`config.mk`:
```
export PLATFORM = ihp-sg13g2
export DESIGN_NAME = audio_step_sequencer
export DESIGN_NICKNAME = d
export VERILOG_FILES = /design/src/rtl/audio_seq_pkg.sv /design/src/rtl/step_counter_5.sv /design/src/rtl/audio_step_sequencer.sv
export SDC_FILE = /design/constraint.sdc
export NUM_CORES = 1
export LEC_CHECK = 0
export ABC_AREA = 0
export BUFFER_PORTS_ARGS = -buffer_cell sg13g2_buf_1
export CAP_MARGIN = 0
export CORE_MARGIN = 35
export CORE_UTILIZATION = 56
export CTS_BUF_LIST = sg13g2_buf_16
export DETAILED_ROUTE_END_ITERATION = 7
export GPL_ROUTABILITY_DRIVEN = 0
export PLACE_DENSITY_LB_ADDON = 0.3
export SLEW_MARGIN = 20
export SYNTH_ARGS = -nofsm -noshare
export SYNTH_HDL_FRONTEND = slang
export SYNTH_HIERARCHICAL = 1
export SYNTH_SLANG_ARGS = --single-unit
```
`constraint.sdc`:
```
create_clock -name clk -period 4.3 [get_ports clk]
set_clock_uncertainty 0.15 [all_clocks]
set_input_delay 0.86 -clock clk [delete_from_list [all_inputs] [get_ports clk]]
set_output_delay 0.86 -clock clk [all_outputs]
set_load 0.02 [all_outputs]
```
`src/rtl/audio_seq_pkg.sv`:
```
// Shared types for the audio step sequencer.
// FSM state encoding and step width.
package audio_seq_pkg;

  localparam int STEP_W = 5;

  typedef enum logic [1:0] {
    IDLE  = 2'b00,
    PLAY  = 2'b01,
    PAUSE = 2'b10,
    DONE  = 2'b11
  } seq_state_e;

endpackage

```
`src/rtl/step_counter_5.sv`:
```
// Step index counter with synchronous clear and enable.
// Clear has priority over the increment.
module step_counter_5
  import audio_seq_pkg::*;
(
  input  logic              clk,
  input  logic              clr_n,
  input  logic              en,
  input  logic              sync_clr,
  output logic [STEP_W-1:0] cnt
);

  logic [STEP_W-1:0] cnt_q, cnt_d;

  always_comb begin
    cnt_d = cnt_q;
    if (sync_clr)
      cnt_d = '0;
    else if (en)
      cnt_d = cnt_q + 1'b1;
  end

  always_ff @(posedge clk or negedge clr_n) begin
    if (!clr_n)
      cnt_q <= '0;
    else
      cnt_q <= cnt_d;
  end

  assign cnt = cnt_q;

endmodule

```
`src/rtl/audio_step_sequencer.sv`:
```
// Tempo-paced step sequencer for game sound playback.
// Prescaler and FSM here; the step index lives in step_counter_5.
module audio_step_sequencer
  import audio_seq_pkg::*;
#(
  parameter int unsigned TEMPO_DIV = 3125000,
  parameter int unsigned LAST_STEP = 31
) (
  input  logic              clk,
  input  logic              clr_n,
  input  logic              start,
  input  logic              stop,
  input  logic              pause,
  input  logic              loop_en,
  output logic              start_ack,
  output logic [STEP_W-1:0] step,
  output logic              step_tick,
  output logic              note_en,
  output logic              busy,
  output logic              done
);

  localparam int PW = $clog2(TEMPO_DIV);
  localparam logic [PW-1:0] PMAX = PW'(TEMPO_DIV - 1);
  localparam logic [STEP_W-1:0] LAST = STEP_W'(LAST_STEP);

  seq_state_e    state_q, state_d;
  logic [PW-1:0] pre_q, pre_d;
  logic          loop_q, loop_d;
  logic          ack_q, tick_q, note_q, busy_q, done_q;

  logic accept, active, tc, tick, last;
  logic cnt_en, cnt_clr;

  assign active = (state_q == PLAY) || (state_q == PAUSE);
  assign accept = start && !stop && !active;
  assign tc     = (pre_q == PMAX);
  assign tick   = (state_q == PLAY) && !stop && !pause && tc;
  assign last   = (step == LAST);

  assign cnt_en  = tick && !last;
  assign cnt_clr = accept || (active && stop) || (tick && last);

  always_comb begin
    state_d = state_q;
    pre_d   = pre_q;
    loop_d  = loop_q;
    unique case (state_q)
      IDLE, DONE: begin
        state_d = IDLE;
        if (accept) begin
          state_d = PLAY;
          pre_d   = '0;
          loop_d  = loop_en;
        end
      end
      PLAY: begin
        if (stop) begin
          state_d = IDLE;
          pre_d   = '0;
        end else if (pause) begin
          state_d = PAUSE;
        end else if (tc) begin
          pre_d = '0;
          if (last && !loop_q)
            state_d = DONE;
        end else begin
          pre_d = pre_q + 1'b1;
        end
      end
      PAUSE: begin
        if (stop) begin
          state_d = IDLE;
          pre_d   = '0;
        end else if (!pause) begin
          state_d = PLAY;
        end
      end
    endcase
  end

  always_ff @(posedge clk or negedge clr_n) begin
    if (!clr_n) begin
      state_q <= IDLE;
      pre_q   <= '0;
      loop_q  <= 1'b0;
      ack_q   <= 1'b0;
      tick_q  <= 1'b0;
      note_q  <= 1'b0;
      busy_q  <= 1'b0;
      done_q  <= 1'b0;
    end else begin
      state_q <= state_d;
      pre_q   <= pre_d;
      loop_q  <= loop_d;
      ack_q   <= accept;
      tick_q  <= tick;
      note_q  <= (state_d == PLAY);
      busy_q  <= (state_d == PLAY) || (state_d == PAUSE);
      done_q  <= (state_d == DONE);
    end
  end

  step_counter_5 u_cnt (
    .clk      (clk),
    .clr_n    (clr_n),
    .en       (cnt_en),
    .sync_clr (cnt_clr),
    .cnt      (step)
  );

  assign start_ack = ack_q;
  assign step_tick = tick_q;
  assign note_en   = note_q;
  assign busy      = busy_q;
  assign done      = done_q;

endmodule

```
==> summary.txt <==
Finish
  – Nets: 248
  – Synth-to-layout area growth: 16.7%
  – Core Util, Final: 71.4%
  – ANT cells: 0
  – Share of cells above drive strength 1: 7.76%

Clock network
  – TritonCTS Buffers: 9
  – Post-CTS Setup Inserts: 0
  – Num Clock Sinks: 35
  – Post-cts sizing count: 0
  – Clock-pin slew on the worst setup and hold paths: ~20 ps
  – H-tree levels: 3
  – CTS tree: done
  – Clock root buffer master: buf_16
  – Post-CTS Hold Buffers: 0
  – Worst skew pair latency: 160 ps
  – Clk buf depth: 2

Route
  – Routed vias: approximately 1,800
  – Pre-antenna DRT Iters: 5
  – DR WL/cell: 27.5 µm
  – Post-DRT Antenna Nets: 0
  – Initial DRC count: 107
  – Vias per std cell: 7.22
  – Residual DRC count: 0
  – DRT Wirelength: 6740 µm

Synthesis
  – Main combinational cell family by area after synthesis: simple AND/OR/NAND/NOR gates
  – Synthesized area per cell: between 15 and 20 µm²
  – Count of cell types in the netlist: 34
  – Yosys reg bits: 35
  – Synthesized area: 3440 µm²
  – Cells after Synth: 211
  – Mux cell area share after synthesis: 1.06%
  – Syn_nets: 217
  – Complex-gate fraction of the synthesized area: 14.8%
  – Xor/xnor share of the synthesized area: just under 3%
  – Sequential area share after synthesis: between 40% and 50%
  – Yosys Warn Count: 4
  – Simple logic cell fraction of the synthesized area: 27.5%

Floorplanning
  – Initial core utilization: 61.2%
  – Top Ports: 16
  – Core area: 5620 µm²
  – Row Count: 19
  – Die Span Y: 148 µm
  – Die width: 148 µm
  – Die area: 22,000 µm²
  – Tap cells: 0

GRT
  – GRT overflow: 0
  – Total GRT Usage: 4.18%
  – Largest net degree at the start of global routing: 9
  – First-pass GRT wire length: 10,700 µm
  – Initial antenna violation count: 0
  – Vias in the first global route: 1,700

STA
  – Clock period minus worst slack: around 2200 ps
  – Measured slew at the worst slew-check pin: 310 ps
  – Fin. Hold Viols: 0
  – Fmax: 445 MHz
  – Rel. slew slack: approximately 90%
  – Period Utilization, post-route: 52.2%
  – Max-fanout violation count: 0
  – Hold slack: 119 ps
  – Unrepaired setup endpoints after global routing: false
  – Max-slew violations: 0
  – # setup viols final: 0
  – Setup_tns: 0 ps

Setup path
  – WP depth: 9
  – Setup CP Type: in -> reg
  – Crit-path cells: buf_1 > buf_1 > nor2b_1 > o21ai_1 > nor2_2 > buf_1 > buf_1 > o21ai_1 > o21ai_1
  – WP data arrival: 2120 ps
  – Crit-path slowest cell: buf_1
  – Reg2reg setup slack: 2410 ps
  – Kind of end point of the critical path: register
  – WP data required: 4170 ps
  – R2r startpoint: pre_q[0]
  – Worst Reg2Reg Path Length in Cells: 9
  – Crit Reg-Reg Endpoint: u_cnt/cnt[4]
  – CP top delay family: buffers and inverters
  – CP Launch Point: stop
  – CP Capture Point: pre_q[7]
  – Most frequent cell on the critical path: buf_1
  – Slowest stage delay, CP: 210 ps
  – Buf/Inv on CP: 4
  – Setup crit start kind: input pin
  – CP max FO: 8

Worst hold path
  – Class of the worst hold path: reg -> reg

Flow run
  – Number of max-cap violations: 0

Place
  – PortBufs: 15
  – Hpwl dp: roughly 4900 µm

Power and ir drop
  – Max VDD drop: 1420 µV
  – Power density over cell area: 231 nW/µm²
  – Leakage power: 129 nW

Outcome
  – Outcome: completed
## cells in the final DEF (no fill, tap or decap), types with 4 or more instances in the layout
master | synthesis | final
o21ai_1 | 31 | 31
buf_1 | 1 | 25
dfrbpq_1 | 35 | 35
and4_1 | 5 | 5
inv_1 | 15 | 20
buf_16 | 0 | 9
nand3_1 | 6 | 6
a21oi_1 | 16 | 16
xnor2_1 | 4 | 4
nor2_1 | 13 | 13
nand4_1 | 11 | 11
or4_1 | 4 | 4
or3_1 | 5 | 5
and2_1 | 7 | 7
nand2b_1 | 5 | 5
nor2b_1 | 8 | 8
nand3b_1 | 4 | 4
nand2_1 | 9 | 9
## layout make-up
cell class	count	area [µm²]
multi-input cells	155	1590
clock inverters	5	27.2
inverters	16	88.9
clock buffers	9	408
fillers	235	1610
repair buffers	25	181
flip-flops and latches	35	1710
## kinds of logic (layout without fill, tap and decap cells)
group           after synthesis  after routing
compound gates               53             53
xor+xnor                      7              7
buf+inv                      21             55
flops                        35             35
mux                           2              2
simple gates                 93             93
## worst min-delay path by stage
stage,startpoint,cells past startpoint,slack [ps],to
6_report,loop_q,1,120,done
5_1_grt,loop_q,1,140,done
4_1_cts,loop_q,1,120,done
3_5_place_dp,loop_q,1,120,done
3_3_place_gp,loop_q,1,120,done
2_1_floorplan,loop_q,1,100,done
## flip-flops by register name, summed over array words and instances, names as in the netlist
register and flops:
busy 1, start_ack 1, done 1, step_tick 1, state_q 2, note_en 1, u_cnt/cnt 5, pre_q 22
loop_q 1
## cells in the mapped netlist
cell,instances,area share [%]
nor2_1,13,2.7
nor2_2,2,0.63
or3_1,5,1.8
a21o_1,1,0.37
and2_1,7,1.8
and3_1,1,0.37
nand2b_1,5,1.3
xnor2_1,4,1.7
dfrbpq_1,35,50
nand4_1,11,3.5
inv_2,1,0.21
nand2_1,9,1.9
nor2b_1,8,2.1
a21oi_2,1,0.42
nor4_2,1,0.63
o21ai_1,31,8.2
buf_1,1,0.21
mux2_1,2,1.1
or4_1,4,1.7
xor2_1,3,1.3
nand3b_1,4,1.5
and2_2,1,0.32
a21oi_1,16,4.2
nand2_2,1,0.32
nor3_1,2,0.53
nor4_1,2,0.63
or2_1,3,0.79
and4_1,5,2.1
and3_2,3,1.1
a22oi_1,1,0.32
buf_2,4,1.1
inv_1,15,2.4
a221oi_1,3,1.3
nand3_1,6,1.6
## per-layer routing
metal	vias up	wire (µm)	track usage, %
Metal1	845	-	-
Metal5	-	0	0
Metal3	86	3000	6.47
Metal4	0	385	0.101
Metal2	837	3350	10.6
## per-stage QoR
stage / setup slack, ps / power, mW / area, µm² / cells
finish: 2050 / 0.928 / 4010 / 245
global route: 1940 / 0.949 / 4010 / 245
CTS: 2080 / 0.929 / 4010 / 245
detailed placement: 1950 / 0.507 / 3570 / 231
global placement: 2020 / 0.505 / 3570 / 231
floorplan: 2120 / 0.489 / 3440 / 211
## power by group
part           internal (mW)  switching [mW]
combinational         0.0139          0.0326
clock                  0.307           0.116
sequential             0.454         0.00515
total                  0.774           0.154
(Power assumes the default switching activity.)
